This design was run with modified .lib files in place of the original ASAP7 PDK's. Gate delays, capacitances and power were changed (see the excerpt below), so these are not the results of the original ASAP7. The PDK's .lef, .gds and wire RC files are unchanged.

==> src/rtl/mips_mc_control.sv <==
// Multi-cycle control unit for a MIPS datapath. It decodes the instruction,
// sequences a request/acknowledge data-memory access, raises a sticky trap on
// illegal instructions or a memory timeout, and counts retired instructions.
module mips_mc_control #(
    parameter int unsigned MEM_TIMEOUT = 15,
    parameter int unsigned CNT_W       = 32
) (
    input  logic             clk,
    input  logic             reset,
    input  logic [31:0]      Instruction,
    input  logic             Zero,
    input  logic             mem_ack,
    output logic             RegDst,
    output logic             RegWrite,
    output logic             MemtoReg,
    output logic             ALUSrc,
    output logic             PCSrc,
    output logic             Jump,
    output logic [3:0]       ALUCtrl,
    output logic             MemRead,
    output logic             MemWrite,
    output logic             mem_req,
    output logic             pc_en,
    output logic             trap,
    output logic [1:0]       trap_code,
    output logic [CNT_W-1:0] instret
);

    localparam logic [3:0] ALU_AND = 4'b0000;
    localparam logic [3:0] ALU_OR  = 4'b0001;
    localparam logic [3:0] ALU_ADD = 4'b0010;
    localparam logic [3:0] ALU_SUB = 4'b0110;
    localparam logic [3:0] ALU_SLT = 4'b0111;
    localparam logic [3:0] ALU_NOR = 4'b1100;
    localparam logic [3:0] ALU_SLL = 4'b1000;
    localparam logic [3:0] ALU_SRL = 4'b1001;

    localparam logic [1:0] TC_NONE    = 2'b00;
    localparam logic [1:0] TC_ILLEGAL = 2'b01;
    localparam logic [1:0] TC_TIMEOUT = 2'b10;

    // Counter value seen in the last permitted wait cycle.
    localparam logic [7:0] TMO_LAST = 8'(MEM_TIMEOUT - 1);

    typedef enum logic [1:0] {
        ST_RUN      = 2'd0,
        ST_MEM_WAIT = 2'd1,
        ST_TRAP     = 2'd2
    } state_e;

    state_e           state_q, state_d;
    logic [7:0]       tcnt_q, tcnt_d;
    logic [1:0]       trap_code_q, trap_code_d;
    logic [CNT_W-1:0] instret_q, instret_d;

    logic [5:0] opcode, funct;
    logic       unused_fields;
    assign opcode        = Instruction[31:26];
    assign funct         = Instruction[5:0];
    assign unused_fields = ^Instruction[25:6];

    logic       dec_legal, dec_lw, dec_sw, dec_reg_dst, dec_reg_write, dec_alu_src;
    logic       dec_beq, dec_bne, dec_jump;
    logic [3:0] dec_alu_ctrl;

    // Pure instruction decode, independent of sequencing state.
    always_comb begin
        // NOTE: every signal gets a default before the case so no path leaves
        // one unassigned; that is what keeps this block free of latches.
        dec_legal     = 1'b1;
        dec_lw        = 1'b0;
        dec_sw        = 1'b0;
        dec_reg_dst   = 1'b0;
        dec_reg_write = 1'b0;
        dec_alu_src   = 1'b0;
        dec_beq       = 1'b0;
        dec_bne       = 1'b0;
        dec_jump      = 1'b0;
        dec_alu_ctrl  = ALU_ADD;
        unique case (opcode)
            6'b000000: begin
                dec_reg_dst   = 1'b1;
                dec_reg_write = 1'b1;
                case (funct)
                    6'b100000: dec_alu_ctrl = ALU_ADD;
                    6'b100010: dec_alu_ctrl = ALU_SUB;
                    6'b100100: dec_alu_ctrl = ALU_AND;
                    6'b100101: dec_alu_ctrl = ALU_OR;
                    6'b100111: dec_alu_ctrl = ALU_NOR;
                    6'b101010: dec_alu_ctrl = ALU_SLT;
                    6'b000000: dec_alu_ctrl = ALU_SLL;
                    6'b000010: dec_alu_ctrl = ALU_SRL;
                    default:   dec_legal    = 1'b0;
                endcase
            end
            6'b100011: begin dec_lw = 1'b1; dec_alu_src = 1'b1; end
            6'b101011: begin dec_sw = 1'b1; dec_alu_src = 1'b1; end
            6'b000100: begin dec_beq = 1'b1; dec_alu_ctrl = ALU_SUB; end
            6'b000101: begin dec_bne = 1'b1; dec_alu_ctrl = ALU_SUB; end
            6'b001000: begin dec_alu_src = 1'b1; dec_reg_write = 1'b1; dec_alu_ctrl = ALU_ADD; end
            6'b001100: begin dec_alu_src = 1'b1; dec_reg_write = 1'b1; dec_alu_ctrl = ALU_AND; end
            6'b001101: begin dec_alu_src = 1'b1; dec_reg_write = 1'b1; dec_alu_ctrl = ALU_OR;  end
            6'b001010: begin dec_alu_src = 1'b1; dec_reg_write = 1'b1; dec_alu_ctrl = ALU_SLT; end
            6'b000010: dec_jump = 1'b1;
            default:   dec_legal = 1'b0;
        endcase
    end

    // Sequencing: next state plus every datapath control for this cycle.
    always_comb begin
        state_d     = state_q;
        tcnt_d      = tcnt_q;
        trap_code_d = trap_code_q;
        instret_d   = instret_q;
        RegDst      = 1'b0;
        RegWrite    = 1'b0;
        MemtoReg    = 1'b0;
        ALUSrc      = 1'b0;
        PCSrc       = 1'b0;
        Jump        = 1'b0;
        ALUCtrl     = ALU_ADD;
        MemRead     = 1'b0;
        MemWrite    = 1'b0;
        mem_req     = 1'b0;
        pc_en       = 1'b0;
        trap        = 1'b0;
        trap_code   = trap_code_q;
        unique case (state_q)
            ST_RUN: begin
                if (!dec_legal) begin
                    state_d     = ST_TRAP;
                    trap_code_d = TC_ILLEGAL;
                end else if (dec_lw || dec_sw) begin
                    ALUSrc   = 1'b1;
                    ALUCtrl  = ALU_ADD;
                    MemRead  = dec_lw;
                    MemWrite = dec_sw;
                    mem_req  = 1'b1;
                    state_d  = ST_MEM_WAIT;
                    tcnt_d   = '0;
                end else begin
                    RegDst    = dec_reg_dst;
                    RegWrite  = dec_reg_write;
                    ALUSrc    = dec_alu_src;
                    ALUCtrl   = dec_alu_ctrl;
                    PCSrc     = (dec_beq & Zero) | (dec_bne & ~Zero);
                    Jump      = dec_jump;
                    pc_en     = 1'b1;
                    instret_d = instret_q + 1'b1;
                end
            end
            ST_MEM_WAIT: begin
                ALUSrc   = 1'b1;
                ALUCtrl  = ALU_ADD;
                MemRead  = dec_lw;
                MemWrite = dec_sw;
                mem_req  = 1'b1;
                // An ack in the expiry cycle still completes the access.
                if (mem_ack) begin
                    pc_en     = 1'b1;
                    RegWrite  = dec_lw;
                    MemtoReg  = dec_lw;
                    instret_d = instret_q + 1'b1;
                    state_d   = ST_RUN;
                    tcnt_d    = '0;
                end else begin
                    tcnt_d = tcnt_q + 8'd1;
                    if (tcnt_q == TMO_LAST) begin
                        state_d     = ST_TRAP;
                        trap_code_d = TC_TIMEOUT;
                    end
                end
            end
            default: begin
                trap = 1'b1;
            end
        endcase
        // Reset cycle: nothing may write, request or advance the PC.
        if (reset) begin
            RegWrite  = 1'b0;
            MemtoReg  = 1'b0;
            MemRead   = 1'b0;
            MemWrite  = 1'b0;
            mem_req   = 1'b0;
            pc_en     = 1'b0;
            trap      = 1'b0;
            trap_code = TC_NONE;
        end
    end

    assign instret = instret_q;

    // State registers with synchronous reset.
    always_ff @(posedge clk) begin
        // NOTE: registered state uses non-blocking assignment so every flop
        // samples the pre-edge values regardless of statement order.
        if (reset) begin
            state_q     <= ST_RUN;
            tcnt_q      <= '0;
            trap_code_q <= TC_NONE;
            instret_q   <= '0;
        end else begin
            state_q     <= state_d;
            tcnt_q      <= tcnt_d;
            trap_code_q <= trap_code_d;
            instret_q   <= instret_d;
        end
    end

endmodule

==> config.mk <==
export PLATFORM = asap7
export DESIGN_NAME = mips_mc_control
export DESIGN_NICKNAME = d
export VERILOG_FILES = /design/src/rtl/mips_mc_control.sv
export SDC_FILE = /design/constraint.sdc
export NUM_CORES = 1
export LEC_CHECK = 0
export ABC_AREA = 0
export BUFFER_PORTS_ARGS = -buffer_cell BUFx2_ASAP7_75t_R
export CAP_MARGIN = 0
export CORE_UTILIZATION = 30
export CORNER = TC
export DETAILED_ROUTE_END_ITERATION = 12
export PLACE_DENSITY = 0.64
export SYNTH_ARGS = -nofsm -noshare
export SYNTH_HDL_FRONTEND = slang
export SYNTH_SLANG_ARGS = --single-unit
export TC_NLDM_LIB_FILES = /design/modified/asap7sc7p5t_AO_RVT_TT_nldm_211120.lib /design/modified/asap7sc7p5t_INVBUF_RVT_TT_nldm_220122.lib /design/modified/asap7sc7p5t_OA_RVT_TT_nldm_211120.lib /design/modified/asap7sc7p5t_SIMPLE_RVT_TT_nldm_211120.lib /design/modified/asap7sc7p5t_SEQ_RVT_TT_nldm_220123.lib
==> constraint.sdc <==
# times in ps, capacitances in fF
create_clock -name clk -period 210 [get_ports clk]
set_input_delay 10.5 -clock clk [delete_from_list [all_inputs] [get_ports clk]]
set_output_delay 10.5 -clock clk [all_outputs]
set_load 2 [all_outputs]
==> asap7_excerpts/config.mk <==
# Excerpt of asap7/config.mk
# The design's config.mk overrides what is set with ?=.
export DONT_USE_CELLS          = *x1p*_ASAP7* *xp*_ASAP7*
export DONT_USE_CELLS          += SDF* ICG*
export IO_PLACER_H             ?= M4
export IO_PLACER_V             ?= M5
export MIN_ROUTING_LAYER       ?= M2
export MIN_CLK_ROUTING_LAYER   ?= M4
export MAX_ROUTING_LAYER       ?= M7
==> asap7_excerpts/tech.lef <==
# Excerpt of asap7/lef/asap7_tech_1x_201209.lef
LAYER M2
  TYPE ROUTING ;
  DIRECTION HORIZONTAL ;
  WIDTH 0.018 ;
  PITCH 0.045 0.036 ;
END M2
LAYER M3
  TYPE ROUTING ;
  DIRECTION VERTICAL ;
  PITCH 0.036 ;
  WIDTH 0.018 ;
END M3
LAYER M4
  TYPE ROUTING ;
  DIRECTION HORIZONTAL ;
  PITCH 0.048 ;
  WIDTH 0.024 ;
END M4
LAYER M5
  TYPE ROUTING ;
  DIRECTION VERTICAL ;
  PITCH 0.048 ;
  WIDTH 0.024 ;
END M5
LAYER M6
  TYPE ROUTING ;
  DIRECTION HORIZONTAL ;
  PITCH 0.064 ;
  WIDTH 0.032 ;
END M6
LAYER M7
  TYPE ROUTING ;
  DIRECTION VERTICAL ;
  PITCH 0.064 ;
  WIDTH 0.032 ;
  TYPE ROUTING ;
  DIRECTION VERTICAL ;
END M7
# Excerpt of asap7/lef/asap7sc7p5t_28_R_1x_220121a.lef
SITE asap7sc7p5t
  CLASS CORE ;
  SIZE 0.054 BY 0.270 ;
END asap7sc7p5t
==> asap7_excerpts/setRC.tcl <==
# Excerpt of asap7/setRC.tcl
# kohm/um and fF/um, for estimates until the routed wires are extracted.
set_layer_rc -layer M2 -resistance 4.62311E-02 -capacitance 1.84542E-01
set_layer_rc -layer M3 -resistance 3.63251E-02 -capacitance 1.53955E-01
set_layer_rc -layer M4 -resistance 2.03083E-02 -capacitance 1.89434E-01
set_layer_rc -layer M5 -resistance 1.93005E-02 -capacitance 1.71593E-01
set_layer_rc -layer M6 -resistance 1.18619E-02 -capacitance 1.76146E-01
set_layer_rc -layer M7 -resistance 1.25311E-02 -capacitance 1.47030E-01
set_wire_rc -signal -resistance 3.23151E-02 -capacitance 1.73323E-01
set_wire_rc -clock -resistance 5.13971E-02 -capacitance 1.44549E-01
==> asap7_excerpts/modified/cells.lib <==
/* modified .lib (not the original values) */
/* Excerpt of the modified library that the flow read. Cells: for some kinds of gate, the type with
   the most instances after synthesis of the first run. It also covers part of the worst setup path
   after synthesis of the first run. Delay tables are given for some arcs of that path, cut to the
   rows and columns near its slews and loads. Of an arc's conditions, only those that set its delay
   on the path are kept. Further tables are examples, with their first few index points only. All
   files have the units and conditions of the first. Everything else is left out. */
/* /design/modified/asap7sc7p5t_AO_RVT_TT_nldm_211120.lib (modified) */
library (asap7sc7p5t_AO_RVT_TT_nldm_211120) {
  delay_model : table_lookup;
  capacitive_load_unit (1,ff);
  leakage_power_unit : "1pW";
  time_unit : "1ps";
  voltage_unit : "1V";
  input_threshold_pct_fall : 50;
  input_threshold_pct_rise : 50;
  nom_voltage : 0.7;
  output_threshold_pct_fall : 50;
  output_threshold_pct_rise : 50;
  slew_lower_threshold_pct_fall : 10;
  slew_lower_threshold_pct_rise : 10;
  slew_upper_threshold_pct_fall : 90;
  slew_upper_threshold_pct_rise : 90;
  lu_table_template (delay_template_7x7_x1) {
    variable_1 : input_net_transition;
    variable_2 : total_output_net_capacitance;
  }
  cell (AO21x1_ASAP7_75t_R) {
    area : 0.08748;
    leakage_power () {
      value : 126.186;
    }
    pin (Y) {
      direction : output;
      function : "(A1 * A2) + (B)";
      timing () {
        related_pin : "A1";
        timing_sense : positive_unate;
        timing_type : combinational;
        cell_rise (delay_template_7x7_x1) {
          index_1 ("5, 10");
          index_2 ("0.72, 1.44, 2.88");
          values ( \
            "10.7702, 12.8842, 16.7254", \
            "11.4859, 13.5988, 17.4365" \
          );
        }
      }
    }
    pin (A1) {
      direction : input;
      capacitance : 0.556025;
    }
    pin (A2) {
      direction : input;
      capacitance : 0.57002;
    }
    pin (B) {
      direction : input;
      capacitance : 0.570737;
    }
  }
}
/* /design/modified/asap7sc7p5t_INVBUF_RVT_TT_nldm_220122.lib (modified) */
library (asap7sc7p5t_INVBUF_RVT_TT_nldm_211120) {
  lu_table_template (delay_template_7x7_x1) {
    variable_1 : input_net_transition;
    variable_2 : total_output_net_capacitance;
  }
  cell (BUFx3_ASAP7_75t_R) {
    area : 0.08748;
    pin (Y) {
      direction : output;
      function : "A";
      timing () {
        related_pin : "A";
        timing_sense : positive_unate;
        timing_type : combinational;
        cell_fall (delay_template_7x7_x1) {
          index_1 ("10, 20");
          index_2 ("5.76, 11.52");
          values ( \
            "25.0533, 31.9261", \
            "28.812, 35.5104" \
          );
        }
      }
    }
    pin (A) {
      direction : input;
      capacitance : 0.610702;
    }
  }
  cell (BUFx6f_ASAP7_75t_R) {
    area : 0.1458;
    leakage_power () {
      value : 278.305;
    }
    pin (Y) {
      direction : output;
      function : "A";
    }
    pin (A) {
      direction : input;
      capacitance : 1.16678;
    }
  }
  cell (INVx1_ASAP7_75t_R) {
    area : 0.04374;
    leakage_power () {
      value : 77.7614;
    }
    pin (Y) {
      direction : output;
      function : "!A";
      timing () {
        related_pin : "A";
        timing_sense : negative_unate;
        timing_type : combinational;
        cell_rise (delay_template_7x7_x1) {
          index_1 ("5, 10, 20");
          index_2 ("0.72, 1.44");
          values ( \
            "3.93708, 5.60951", \
            "4.95864, 6.62106", \
            "6.60812, 8.7031" \
          );
        }
      }
    }
    pin (A) {
      direction : input;
      capacitance : 0.458747;
    }
  }
}
/* /design/modified/asap7sc7p5t_OA_RVT_TT_nldm_211120.lib (modified) */
library (asap7sc7p5t_OA_RVT_TT_nldm_211120) {
  lu_table_template (delay_template_7x7_x1) {
    variable_1 : input_net_transition;
    variable_2 : total_output_net_capacitance;
  }
  power_lut_template (power_template_7x7_x1) {
    variable_1 : input_transition_time;
    variable_2 : total_output_net_capacitance;
  }
  cell (OAI21x1_ASAP7_75t_R) {
    area : 0.11664;
    leakage_power () {
      value : 148.49;
    }
    pin (Y) {
      direction : output;
      function : "(!A1 * !A2) + (!B)";
      timing () {
        related_pin : "B";
        timing_sense : negative_unate;
        timing_type : combinational;
        when : "(!A1 * A2)";
        cell_rise (delay_template_7x7_x1) {
          index_1 ("10, 20");
          index_2 ("0.72, 1.44, 2.88");
          values ( \
            "7.07035, 8.57959, 11.2913", \
            "9.35617, 11.4171, 14.7761" \
          );
        }
      }
      internal_power () {
        related_pin : "B";
        when : "(!A1 * A2)";
        rise_power (power_template_7x7_x1) {
          index_1 ("5, 10, 20");
          index_2 ("0.72, 1.44");
          values ( \
            "0.479423, 0.484572", \
            "0.465458, 0.474784", \
            "0.459389, 0.462115" \
          );
        }
      }
    }
    pin (A1) {
      direction : input;
      capacitance : 0.934416;
    }
    pin (A2) {
      direction : input;
      capacitance : 0.800097;
    }
    pin (B) {
      direction : input;
      capacitance : 1.05058;
    }
  }
}
/* /design/modified/asap7sc7p5t_SIMPLE_RVT_TT_nldm_211120.lib (modified) */
library (asap7sc7p5t_SIMPLE_RVT_TT_nldm_211120) {
  lu_table_template (delay_template_7x7_x1) {
    variable_1 : input_net_transition;
    variable_2 : total_output_net_capacitance;
  }
  power_lut_template (power_template_7x7_x1) {
    variable_1 : input_transition_time;
    variable_2 : total_output_net_capacitance;
  }
  cell (AND3x1_ASAP7_75t_R) {
    area : 0.08748;
    leakage_power () {
      value : 146.102;
    }
    pin (Y) {
      direction : output;
      function : "(A * B * C)";
      timing () {
        related_pin : "A";
        timing_sense : positive_unate;
        timing_type : combinational;
        cell_rise (delay_template_7x7_x1) {
          index_1 ("5, 10");
          index_2 ("0.72, 1.44");
          values ( \
            "17.7416, 20.8053", \
            "18.7912, 21.8932" \
          );
        }
      }
    }
    pin (A) {
      direction : input;
      capacitance : 0.560267;
    }
    pin (B) {
      direction : input;
      capacitance : 0.525364;
    }
    pin (C) {
      direction : input;
      capacitance : 0.524675;
    }
  }
  cell (NAND2x1_ASAP7_75t_R) {
    area : 0.08748;
    leakage_power () {
      value : 78.4625;
    }
    pin (Y) {
      direction : output;
      function : "(!A) + (!B)";
      timing () {
        related_pin : "A";
        timing_sense : negative_unate;
        timing_type : combinational;
        cell_rise (delay_template_7x7_x1) {
          index_1 ("5, 10");
          index_2 ("0.72, 1.44");
          values ( \
            "8.61299, 11.0733", \
            "10.0368, 12.5778" \
          );
        }
      }
    }
    pin (A) {
      direction : input;
      capacitance : 0.772343;
    }
    pin (B) {
      direction : input;
      capacitance : 0.772458;
    }
  }
  cell (NOR2x1_ASAP7_75t_R) {
    area : 0.08748;
    leakage_power () {
      value : 95.1928;
    }
    pin (Y) {
      direction : output;
      function : "(!A * !B)";
      timing () {
        related_pin : "A";
        timing_sense : negative_unate;
        timing_type : combinational;
        cell_rise (delay_template_7x7_x1) {
          index_1 ("5, 10, 20");
          index_2 ("0.72, 1.44");
          values ( \
            "8.16661, 10.6354", \
            "9.48967, 11.9779", \
            "11.5903, 14.3591" \
          );
        }
      }
      internal_power () {
        related_pin : "B";
        rise_power (power_template_7x7_x1) {
          index_1 ("5, 10");
          index_2 ("0.72, 1.44, 2.88");
          values ( \
            "0.184746, 0.188366, 0.190968", \
            "0.178889, 0.18446, 0.186005" \
          );
        }
      }
    }
    pin (A) {
      direction : input;
      capacitance : 0.670911;
    }
    pin (B) {
      direction : input;
      capacitance : 0.681511;
    }
  }
  cell (OR4x1_ASAP7_75t_R) {
    area : 0.10206;
    leakage_power () {
      value : 67.5084;
    }
    pin (Y) {
      direction : output;
      function : "(A) + (B) + (C) + (D)";
    }
    pin (A) {
      direction : input;
      capacitance : 0.494825;
    }
    pin (B) {
      direction : input;
      capacitance : 0.45804;
    }
    pin (C) {
      direction : input;
      capacitance : 0.454655;
    }
    pin (D) {
      direction : input;
      capacitance : 0.470803;
    }
  }
  cell (OR5x1_ASAP7_75t_R) {
    area : 0.11664;
    pin (Y) {
      direction : output;
      function : "(A) + (B) + (C) + (D) + (E)";
      timing () {
        related_pin : "E";
        timing_sense : positive_unate;
        timing_type : combinational;
        cell_fall (delay_template_7x7_x1) {
          index_1 ("5, 10, 20, 40");
          index_2 ("0.72, 1.44, 2.88");
          values ( \
            "25.8941, 28.4919, 32.621", \
            "26.5222, 29.0991, 33.252", \
            "27.5964, 30.1763, 34.3259", \
            "29.4379, 32.0256, 36.1692" \
          );
        }
      }
    }
    pin (A) {
      direction : input;
      capacitance : 0.428829;
    }
    pin (B) {
      direction : input;
      capacitance : 0.389824;
    }
    pin (C) {
      direction : input;
      capacitance : 0.388445;
    }
    pin (D) {
      direction : input;
      capacitance : 0.388968;
    }
    pin (E) {
      direction : input;
      capacitance : 0.419934;
    }
  }
  cell (XNOR2x1_ASAP7_75t_R) {
    area : 0.17496;
    leakage_power () {
      value : 225.378;
    }
    pin (Y) {
      direction : output;
      function : "(A * B) + (!A * !B)";
      timing () {
        related_pin : "A";
        timing_sense : positive_unate;
        timing_type : combinational;
        when : "B";
        cell_rise (delay_template_7x7_x1) {
          index_1 ("5, 10");
          index_2 ("0.72, 1.44");
          values ( \
            "18.8697, 20.9969", \
            "20.275, 22.3087" \
          );
        }
      }
    }
    pin (A) {
      direction : input;
      capacitance : 1.12447;
    }
    pin (B) {
      direction : input;
      capacitance : 1.1221;
    }
  }
}
/* /design/modified/asap7sc7p5t_SEQ_RVT_TT_nldm_220123.lib (modified) */
library (asap7sc7p5t_SEQ_RVT_TT_nldm_220123) {
  lu_table_template (delay_template_7x7) {
    variable_1 : input_net_transition;
    variable_2 : total_output_net_capacitance;
  }
  power_lut_template (passive_power_template_7x1) {
    variable_1 : input_transition_time;
  }
  cell (DFFHQNx1_ASAP7_75t_R) {
    area : 0.2916;
    leakage_power () {
      value : 259.603;
    }
    pin (QN) {
      direction : output;
      function : "IQN";
      timing () {
        related_pin : "CLK";
        timing_sense : non_unate;
        timing_type : rising_edge;
        cell_fall (delay_template_7x7) {
          index_1 ("5, 10, 20");
          index_2 ("2.88, 5.76, 11.52");
          values ( \
            "44.7981, 54.2421, 69.9221", \
            "46.1192, 55.5634, 71.2396", \
            "48.6053, 58.0519, 73.7335" \
          );
        }
      }
    }
    pin (CLK) {
      direction : input;
      capacitance : 0.351305;
      internal_power () {
        when : "(!D * !QN)";
        fall_power (passive_power_template_7x1) {
          index_1 ("5, 10, 20");
          values ( \
            "0.482023, 0.47914, 0.474185" \
          );
        }
      }
    }
    pin (D) {
      direction : input;
      capacitance : 0.413528;
    }
    ff (IQN,IQNN) {
      clocked_on : "CLK";
      next_state : "!D";
    }
  }
}
Results with the modified .lib:
Word level (Yosys, flattened, before mapping). Index checks and enable logic that the tools add are counted.

Bits in registers: 44. Input port bits: 36. Logic and storage cells: 122. Output and inout port bits: 49.

Equality and inequality tests: 27. Muxes and demuxes: 70. Reduce and logical (&&, ||, !) cells: 15. Bitwise operators: 4. Add/subtract/negate cells: 2.

Operators by type and width (count): $mux W32 (3); $pmux W32 S2 (1); $eq A6 B6 Y1 const B (8); $mux W1 (41); $add A32 B1 Y32 const B (1); $pmux W4 S7 (1); $eq A6 B4 Y1 const B (4); $mux W8 (3); $pmux W4 S5 (1); $pmux W8 S2 (1); $mux W2 (7); $ne A2 B2 Y1 const B (7); $pmux W1 S2 (7); $eq A6 B2 Y1 const B (2); $eq A6 B3 Y1 const B (2); $logic_not A6 Y1 (2); $mux W4 (3); $reduce_or A9 Y1 (1); $add A8 B1 Y8 const B (1); $eq A8 B4 Y1 const B (1); $pmux W2 S2 (2); $reduce_and A4 Y1 (2); $reduce_or A8 Y1 (1); $ne A3 B3 Y1 const B (2); 11 further kinds (14).

Depth between registers and ports, before layout. Gate-level depths: netlist of the first run.

Word-level depth: 7. Gate-level depth with buffers: 10. Gate-level depth less buffers: 7.

Least setup slack after synthesis of the first run. Ideal clock, no wire load.

Path type: flip-flop to flip-flop. From: register instret_q[6], in the netlist instret[6]. To: register instret_q[20], in the netlist instret[20]. Stages on the path, launching flop included: 9. Arrival: 229.3 ps. Data required time: 194.4 ps. Slack: -34.9 ps. Period minus slack after synthesis: 244.9 ps. Path buffers: 1. Setup time: 15.6 ps. Cells stage by stage: DFFHQNx1 > OR4x1 > OR5x1 > OR2x2 > OR2x2 > OA33x2 > BUFx3 > OR5x1 > OAI21x1.

Cells in the longest elaborated chain, start to end: 4. Elaborated cells on any way between the ends: 5. Those cells by class: 1 x add/sub; 4 x mux.

Ends and longest elaborated chain: start: declaration (line 54) `logic [CNT_W-1:0] instret_q, instret_d;`; start signal: assignment (line 206) `instret_q <= instret_d;`; $add A32 B1 Y32 (*) (line 149, 163); $mux W32 (line 133) `end else if (dec_lw || dec_sw) begin`; $mux W32 (line 130) `if (!dec_legal) begin`; $pmux W32 S2 (*) (line 128) `unique case (state_q)`.

Mark *: on every way between the ends. The rest lies on a longest branch, timed or not. The select of a mux whose other input is x is not followed. A chain may end at the register's enable or synchronous reset.

Final worst setup path of the first run.
From: register instret_q[9], in the netlist instret[9]. To: register instret_q[25], in the netlist instret[25].

Same word-level chain as after synthesis.

Use of the excerpt's cells after synthesis of the first run.
Instances and area: INVx1 (count 52, total area 2.274 um^2); DFFHQNx1 (count 44, total area 12.830 um^2); NOR2x1 (count 29, total area 2.537 um^2); OAI21x1 (count 27, total area 3.149 um^2); OR4x1 (count 22, total area 2.245 um^2); AO21x1 (count 18, total area 1.575 um^2); AND3x1 (count 17, total area 1.487 um^2); NAND2x1 (count 14, total area 1.225 um^2); BUFx6f (count 8, total area 1.166 um^2); BUFx3 (count 7, total area 0.612 um^2); OR5x1 (count 4, total area 0.467 um^2); XNOR2x1 (count 3, total area 0.525 um^2); types not in the excerpt (22) (count 122, total area 13.035 um^2); all cells (count 367, total area 43.128 um^2).

Worst setup path after synthesis of the first run, arc by arc. Ideal clock, no wire load.

Path type: flip-flop to flip-flop. Launch clock arrival: 0.0 ps.

Arc by arc: DFFHQNx1 (timing arc CLK to QN, edge in and out rise to fall, input slew 0.0 ps, load 3.33 fF, cell delay 45.0 ps); OR4x1 (timing arc C to Y, edge in and out fall to fall, input slew 28.7 ps, load 1.10 fF, cell delay 24.4 ps); OR5x1 (timing arc E to Y, edge in and out fall to fall, input slew 9.6 ps, load 2.65 fF, cell delay 32.5 ps); OR2x2 (timing arc B to Y, edge in and out fall to fall, input slew 17.1 ps, load 2.94 fF, cell delay 17.1 ps); OR2x2 (timing arc B to Y, edge in and out fall to fall, input slew 9.3 ps, load 1.36 fF, cell delay 13.5 ps); OA33x2 (timing arc A3 to Y, edge in and out fall to fall, input slew 6.3 ps, load 0.61 fF, cell delay 34.8 ps); BUFx3 (timing arc A to Y, edge in and out fall to fall, input slew 13.0 ps, load 6.29 fF, cell delay 26.8 ps); OR5x1 (timing arc E to Y, edge in and out fall to fall, input slew 19.2 ps, load 1.05 fF, cell delay 28.7 ps); OAI21x1 (timing arc B to Y, edge in and out fall to rise, input slew 10.7 ps, load 0.41 fF, cell delay 6.6 ps).

Arrival: 229.3 ps. Data required time: 194.4 ps. Slack: -34.9 ps.

Results with the modified .lib:
==> results.toml, run 1 <==
[flow_run]
maxCapViolCount = 0

[timing]
setup_viol = 20
post-route-period-util_pct = 108
final_max_slew_viol_count = 0
min_period_ps = 227
fin_setup_tns_ps = -169
fmaxAchievable_ghz = 4.41
hold_slack_ps = 2.35
clock_skew_ps = 4.18
final_hold_viol_count = 0
rsz0062_at_grt = "yes"
slew_headroom_pct = 65.2
setup_ws_ps = -17.0
tightest_slew_ps = 112

[drt]
wl_um = 951
drt_iter0_markers = 31
detail_route.drc_violations = 0
wl_per_cell_um = 1.65
viasPerCell = 6.35
num_vias = 3668
firstDrtPassIters = 4
ant_nets = 0

[cells_and_area]
final_cell_area_sq_um = 56.8
n_antenna_cell = 0
utilization_pct = 40.1
nNetsFinal = 526
ff_latch_area_sq_um = 12.8
layout-drive-gt1-share_pct = 44.7
stdcell_count = 578
syn2layout_area_growth_pct = 31.7
nFillCells = 719
multiInputGateArea_sq_um = 25.9

[global_routing]
overflow = 0
grt_usage_pct = 5.93
grt_pass1_wl_um = 1540
grt_pass1_vias = 3559
grt_max_degree = 39

[min_path]
hold_path_class = "in -> reg"

[placement]
dp_cells = 549
port_buffers = 64
place_area_sq_um = 52.7
place_ws_ps = -54.3
hpwl_um = 720
gp_congestion = 0.516

[power_and_ir_drop]
p_total_mw = 0.544
swShare_pct = 24.2
p_int_mw = 0.412
combPwrFrac_pct = 30.0
p_clk_share_pct = 30.2
sequentialPowerShare_pct = 39.7
cellPowerDensity_nw_per_um2 = 9570
power_leakage_nw = 56.7
vdd_drop_max_uv = 2770
switchingPower_mw = 0.131

[critical_path]
cpMostUsedCell = "OR5x1"
path_cells = "OR4x1, OR5x1, OR2x2, BUFx3, OA33x2, OR5x1, OAI21x1"
cp.arrival_ps = 273
max_stage_delay_ps = 50
critPathBufInv = 1
end_kind = "register"
critical_path_peak_fanout = 7
cp_slowest_cell = "OA33x2"
crit_type = "reg -> reg"
r2r_setup_slack_ps = -17
required_ps = 256
crit_family = "simple AND/OR/NAND/NOR gates"
cp-start-kind = "register"

[outcome]
violations = "setup timing"
status = "complete, but fails checks"

[yosys]
ys_seq_elements = 44
yosys_warnings = 1
synth_cells = 367
synth_ff_type = "DFFHQNx1"
syn_nets = 403
ys_async_sr_fraction_pct = 0
ys_seq_area_share_pct = 29.7
syn_area_sq_um = 43.1
synth_cell_type_count = 34
avgSynthCellArea_sq_um = 0.118

[floorplan]
fp.coreArea_sq_um = 142
io_pins = 85
rows = 44
die_area_sq_um = 196
die_w_um = 14.0
fp.dieH_um = 14.0
initial_core_util_pct = 30.4

[cts]
cts_made_buffers = 5
clock_sinks = 44
htree_levels = 2
cts_tree = "done"
clockBufferDepth = 2
clk-insertion-delay-late_ps = 57
path_clk_slew_ps = 23
cts_root_buf = "BUFx4"
kinds of logic after synthesis:
kind of cell              count (synthesis)  share of synthesized area, %
AOI/OAI and AO/OA                        88                          23.5
xor gates and xnor gates                  5                          1.96
buffers and inverters                    76                          11.0
and+or+nand+nor                         154                          33.7
DFF                                      44                          29.7
state kept, by name, indices dropped and copies added, names as in the netlist:
| name | count |
|---|---|
| state_q | 2 |
| tcnt_q | 8 |
| instret | 32 |
| trap_code_q | 2 |
repair_timing:
item / CTS / global route
resized for setup: 32 / 7
endpoints found under the hold margin: 5 / 0
cloned: 1 / 0
hold buffers: 2 / 0
pin swaps: 33 / 17
setup buffers: 13 / 8
endpoints found under the setup margin: 23 / 30
cell usage after synthesis (12+ instances only):
library cell | number | share of area, %
AND3x1 | 17 | 3.4
OR3x1 | 22 | 4.5
OA211x2 | 12 | 3.2
NAND2x1 | 14 | 2.8
NOR2x1 | 29 | 5.9
OAI21x1 | 27 | 7.3
AO21x1 | 18 | 3.7
DFFHQNx1 | 44 | 30
OA21x2 | 12 | 2.8
OR4x1 | 22 | 5.2
OR2x2 | 18 | 3.7
INVx1 | 52 | 5.3
AND2x2 | 13 | 2.6
cell type report:
type                       count  share of cell area (%)
inverter                      52                    4.03
tap                           88                    4.52
multi-input combinational    248                    45.6
sequential                    44                    22.6
timing repair buffer         139                    21.9
clock buffer                   7                    1.31
tightest hold or removal path: stages:
cell	delay (ps)
BUFx2	14
BUFx2	19
INVx1	5
AND4x1	12
AO21x1	10
path summary, 6_finish.rpt:
check                   from        endpoint  cells past startpoint
hold reg to reg    tcnt_q[7]       tcnt_q[7]                      2
setup reg to reg  instret[9]     instret[25]                      7
hold / removal       mem_ack  trap_code_q[1]                      5
setup / recovery  instret[9]     instret[25]                      7
cells in the final DEF, fill, tap and decap left out, types with 18 or more instances in the layout:
master / count
DFFHQNx1: 44
BUFx2: 52
INVx1: 51
AO21x1: 18
BUFx3: 73
OR2x2: 18
OAI21x1: 27
OR4x1: 22
OR3x1: 22
NOR2x1: 28
power groups by stage:
stage	registers, mW	logic (mW)	clock network [mW]
floorplan	0.225	0.0811	0
global placement	0.226	0.121	0
detailed placement	0.226	0.122	0
CTS	0.216	0.154	0.166
global route	0.216	0.170	0.172
finish	0.216	0.163	0.164
layer usage:
metal  up-vias  part of all wire (%)  wire, um  global-route usage [%]
M5           0                   2.8        27                    1.47
M7           -                     0         0                       0
M1        1507                     -         -                       -
M2        1956                    36       343                    11.7
M3         162                    52       499                    13.2
M6           0                     0         0                       0
M4          43                   8.6        82                    2.21
Note: power is estimated with default switching activity, not from simulation.
==> run 2, diff against run 1 <==
--- a/config.mk
+++ b/config.mk
@@ -11,6 +11,7 @@
 export CORE_UTILIZATION = 30
 export CORNER = TC
 export DETAILED_ROUTE_END_ITERATION = 12
+export HOLD_SLACK_MARGIN = 10.0
 export PLACE_DENSITY = 0.64
 export SYNTH_ARGS = -nofsm -noshare
 export SYNTH_HDL_FRONTEND = slang
Results with the modified .lib:
==> results.toml, run 2 (synthesis results as in run 1) <==
[critical_path]
cp-start-kind = "register"
cpMostUsedCell = "OR5x1"
crit_family = "simple AND/OR/NAND/NOR gates"
end_kind = "register"
r2r_end = "instret[25]"
crit_type = "reg -> reg"
r2r-start = "instret[9]"
cp_slowest_cell = "OA33x2"
ff2ff_path_depth = 7
critical_path_peak_fanout = 7
critPathBufInv = 1
path_cells = "OR4x1, OR5x1, OR2x2, BUFx3, OA33x2, OR5x1, OAI21x1"
required_ps = 256
r2r_setup_slack_ps = -16
cp.arrival_ps = 273
max_stage_delay_ps = 50

[drt]
num_vias = 3673
viasPerCell = 6.32
drt_iter0_markers = 34
firstDrtPassIters = 4
wl_per_cell_um = 1.63
detail_route.drc_violations = 0
wl_um = 948
ant_nets = 0

[cells_and_area]
stdcell_count = 581
layout_common_cells = "BUFx3, BUFx2, INVx1"
layout-drive-gt1-share_pct = 45.2
nNetsFinal = 529
syn2layout_area_growth_pct = 32.3
n_antenna_cell = 0
layout_commonest_cell = "BUFx3"
largest_register_ffs = 32

[cts]
htree_levels = 2
cts_root_buf = "BUFx4"
clk-insertion-delay-late_ps = 57
clock_sinks = 44
path_clk_slew_ps = 23
cts_made_buffers = 5
cts_tree = "done"
clockBufferDepth = 2

[global_routing]
grt_pass1_vias = 3583
overflow = 0
grt_usage_pct = 5.94
grt_pass1_wl_um = 1550
grt_max_degree = 39

[timing]
fin_setup_tns_ps = -168
min_period_ps = 226
rsz0062_at_grt = "yes"
post-route-period-util_pct = 108
setup_ws_ps = -16.1
final_max_slew_viol_count = 0
fmaxAchievable_ghz = 4.42
setup_viol = 20
tightest_slew_ps = 112
final_hold_viol_count = 0
clock_skew_ps = 3.52
slew_headroom_pct = 64.9

[floorplan]
fp.dieH_um = 14.0
rows = 44
die_w_um = 14.0
initial_core_util_pct = 30.4
fp.coreArea_sq_um = 142
io_pins = 85
die_area_sq_um = 196

[power_and_ir_drop]
power_leakage_nw = 56.9
cellPowerDensity_nw_per_um2 = 9550
vdd_drop_max_uv = 2760

[flow_run]
maxCapViolCount = 0

[outcome]
status = "complete, but fails checks"
violations = "setup timing"

[min_path]
hold_end = "state_q[1]"
hold_path_class = "in -> reg"
min_path_cells = 5
worstHoldStart = "mem_ack"

[placement]
port_buffers = 64
place_ws_ps = -54.3
gp_congestion = 0.516
hpwl_um = 720
dp_cells = 549
## run 2: changes by cell type in the layout (fill, tap and decap cells not counted)
cell   before  now
BUFx2      52   55
INVx1      51   50
INVx2       1    2
## run 2: how the worst max path moves through the flow
stage / endpoint / cells after the start / from / slack (ps)
2_1_floorplan: instret[6] / 10 / Instruction[3] / -33
3_3_place_gp: instret[15] / 8 / Instruction[3] / -51
3_5_place_dp: instret[15] / 8 / Instruction[3] / -54
4_1_cts: instret[15] / 7 / instret[1] / -22
5_1_grt: instret[15] / 7 / instret[1] / -24
6_report: instret[25] / 7 / instret[9] / -16
## run 2: final cells by class
type                       count  area [sq um]
fill                         715          84.7
multi-input combinational    248          25.9
sequential                    44          12.8
timing repair buffer         142          12.7
tap                           88          2.57
inverter                      52          2.30
clock buffer                   7         0.744
## run 2: timing repair
item,in CTS,in global routing
cloned,1,0
hold buffers,5,0
pin swaps,33,18
gates resized for setup,32,8
endpoints found under the hold margin,7,0
setup buffers,13,8
setup endpoints to repair,23,30
## run 2: through the flow
stage               instance area (sq um)  hold slack (ps)  total power [mW]  utilization (%)
floorplan                            43.3             26.3             0.306                -
global placement                     52.7             46.3             0.346             37.1
detailed placement                   52.7             46.1             0.347             37.1
CTS                                  56.1             16.9             0.537             39.6
global route                         57.0             18.2             0.560             40.2
finish                               57.0             16.7             0.544             40.2
## run 2: layer usage
| metal | track usage [%] | part of all wire [%] | routed length, um |
|---|---|---|---|
| M7 | 0 | 0 | 0 |
| M6 | 0 | 0 | 0 |
| M5 | 1.47 | 3.0 | 28 |
| M4 | 2.25 | 9.7 | 92 |
| M3 | 13.2 | 52 | 497 |
| M2 | 11.6 | 35 | 330 |
## run 2: power breakdown
part           internal (mW)  switching (mW)
clock network         0.0988          0.0651
logic                  0.101          0.0636
registers              0.213         0.00252
total                  0.413           0.131
## run 2: tightest hold or removal path, stage by stage
cell and delay (ps):
BUFx2 14, BUFx2 19, AND3x4 24, OR2x2 13, AOI21x1 5
==> run 3, diff against run 2 <==
--- a/config.mk
+++ b/config.mk
@@ -13,6 +13,7 @@
 export DETAILED_ROUTE_END_ITERATION = 12
 export HOLD_SLACK_MARGIN = 10.0
 export PLACE_DENSITY = 0.64
+export RECOVER_POWER = 100
 export SYNTH_ARGS = -nofsm -noshare
 export SYNTH_HDL_FRONTEND = slang
 export SYNTH_SLANG_ARGS = --single-unit
Results with the modified .lib:
==> results.toml, run 3 (synthesis results as in run 1) <==
[timing]
min_period_ps = 226
clock_skew_ps = 3.69
slew_headroom_pct = 65.1
post-route-period-util_pct = 108
final_max_slew_viol_count = 0
setup_viol = 26
setup_ws_ps = -16.3
tightest_slew_ps = 112
rsz0062_at_grt = "yes"
hold_slack_ps = 16.5
final_hold_viol_count = 0
fmaxAchievable_ghz = 4.42

[outcome]
violations = "setup timing"
status = "complete, but fails checks"

[cts]
cts_root_buf = "BUFx4"
clk-insertion-delay-late_ps = 57
cts_made_buffers = 5
htree_levels = 2
clock_sinks = 44
clockBufferDepth = 2
cts_tree = "done"
path_clk_slew_ps = 23

[floorplan]
die_area_sq_um = 196
die_w_um = 14.0
fp.coreArea_sq_um = 142
io_pins = 85
rows = 44
fp.dieH_um = 14.0
initial_core_util_pct = 30.4

[power_and_ir_drop]
switchingPower_mw = 0.131
cellPowerDensity_nw_per_um2 = 9520
p_total_mw = 0.539
sequentialPowerShare_pct = 40.0
p_int_mw = 0.408
swShare_pct = 24.3
vdd_drop_max_uv = 2760
power_leakage_nw = 55.8
combPwrFrac_pct = 29.6
p_clk_share_pct = 30.4

[cells_and_area]
ff_latch_area_sq_um = 12.8
layout-drive-gt1-share_pct = 45.2
multiInputGateArea_sq_um = 25.9
utilization_pct = 39.9
layout_commonest_cell = "BUFx2"
syn2layout_area_growth_pct = 31.3
nNetsFinal = 529
nFillCells = 730
layout_common_cells = "BUFx2, BUFx3, INVx1"
largest_register_ffs = 32
n_antenna_cell = 0
stdcell_count = 581

[global_routing]
overflow = 0
grt_pass1_vias = 3583
grt_pass1_wl_um = 1550
grt_max_degree = 39
grt_usage_pct = 5.94

[critical_path]
max_stage_delay_ps = 50
crit_type = "reg -> reg"
crit_family = "simple AND/OR/NAND/NOR gates"
cpMostUsedCell = "OR5x1"
cp_slowest_cell = "OA33x2"
cp.arrival_ps = 273
end_kind = "register"
critical_path_peak_fanout = 7
path_cells = "OR4x1, OR5x1, OR2x2, BUFx3, OA33x2, OR5x1, OAI21x1"
cp-start-kind = "register"
required_ps = 256
critPathBufInv = 1

[min_path]
hold_path_class = "in -> reg"

[drt]
ant_nets = 0
viasPerCell = 6.32
num_vias = 3674
wl_um = 951
drt_iter0_markers = 39
detail_route.drc_violations = 0
wl_m4_um = 85
wl_m2_um = 337
route.m3.wl_um = 500
wl_per_cell_um = 1.64
firstDrtPassIters = 4

[placement]
hpwl_um = 720
dp_cells = 549
port_buffers = 64
gp_congestion = 0.516

[flow_run]
maxCapViolCount = 0
-- run 3: cell count changes in the layout (fill, tap and decap cells not counted) --
cell	before	now
BUFx6f	12	10
BUFx3	73	55
BUFx2	55	75
-- run 3: path summary, 6_finish.rpt --
check / to / cells after the start / slack [ps] / startpoint
worst max-delay path: instret[25] / 7 / -16 / instret[9]
worst min-delay path: state_q[1] / 5 / 17 / mem_ack
worst max register to register: instret[25] / 7 / -16 / instret[9]
worst min register to register: tcnt_q[7] / 2 / 48 / tcnt_q[7]
-- run 3: tightest hold or removal path, delay by kind of cell --
family / cells / cell delay, ps
AND/OR/NAND/NOR: 2 / 36
buffers and inverters: 2 / 33
AO/OA/AOI/OAI: 1 / 5
-- run 3: what timing repair did --
action / CTS / global route
gates cloned: 1 / 0
resized for setup: 32 / 8
setup buffers: 13 / 8
pin swaps: 33 / 18
hold buffers: 5 / 0
hold endpoints to repair: 7 / 0
setup endpoints to repair: 23 / 30
-- run 3: per-layer routing --
metal  GRT usage (%)  vias up  share of wire, %
M7                 0        -                 0
M6                 0        0                 0
M5              1.47        0               2.8
M4              2.25       41               8.9
M3              13.2      172                53
M2              11.6     1947                35
M1                 -     1514                 -
-- run 3: cell type report --
cell class,instances,area share [%]
clock buffer,7,1.31
inverter,52,4.07
multi-input combinational,248,45.8
sequential,44,22.7
tap,88,4.53
timing repair buffer,142,21.7
-- run 3: power by group through the flow --
stage	clock network [mW]	logic, mW	registers, mW
6_report	0.164	0.160	0.216
5_1_grt	0.172	0.166	0.216
4_1_cts	0.166	0.155	0.216
3_5_place_dp	0	0.122	0.226
3_3_place_gp	0	0.121	0.226
2_1_floorplan	0	0.0811	0.225
-- run 3: metrics by stage --
step           setup WS (ps)  cell area, sq um  TNS (ps)
5_1_grt                -23.7              56.6      -417
6_report               -16.3              56.6      -226
3_5_place_dp           -54.3              52.7     -1407
2_1_floorplan          -32.7              43.3      -671
4_1_cts                -21.5              56.1      -219
3_3_place_gp           -51.3              52.7     -1314
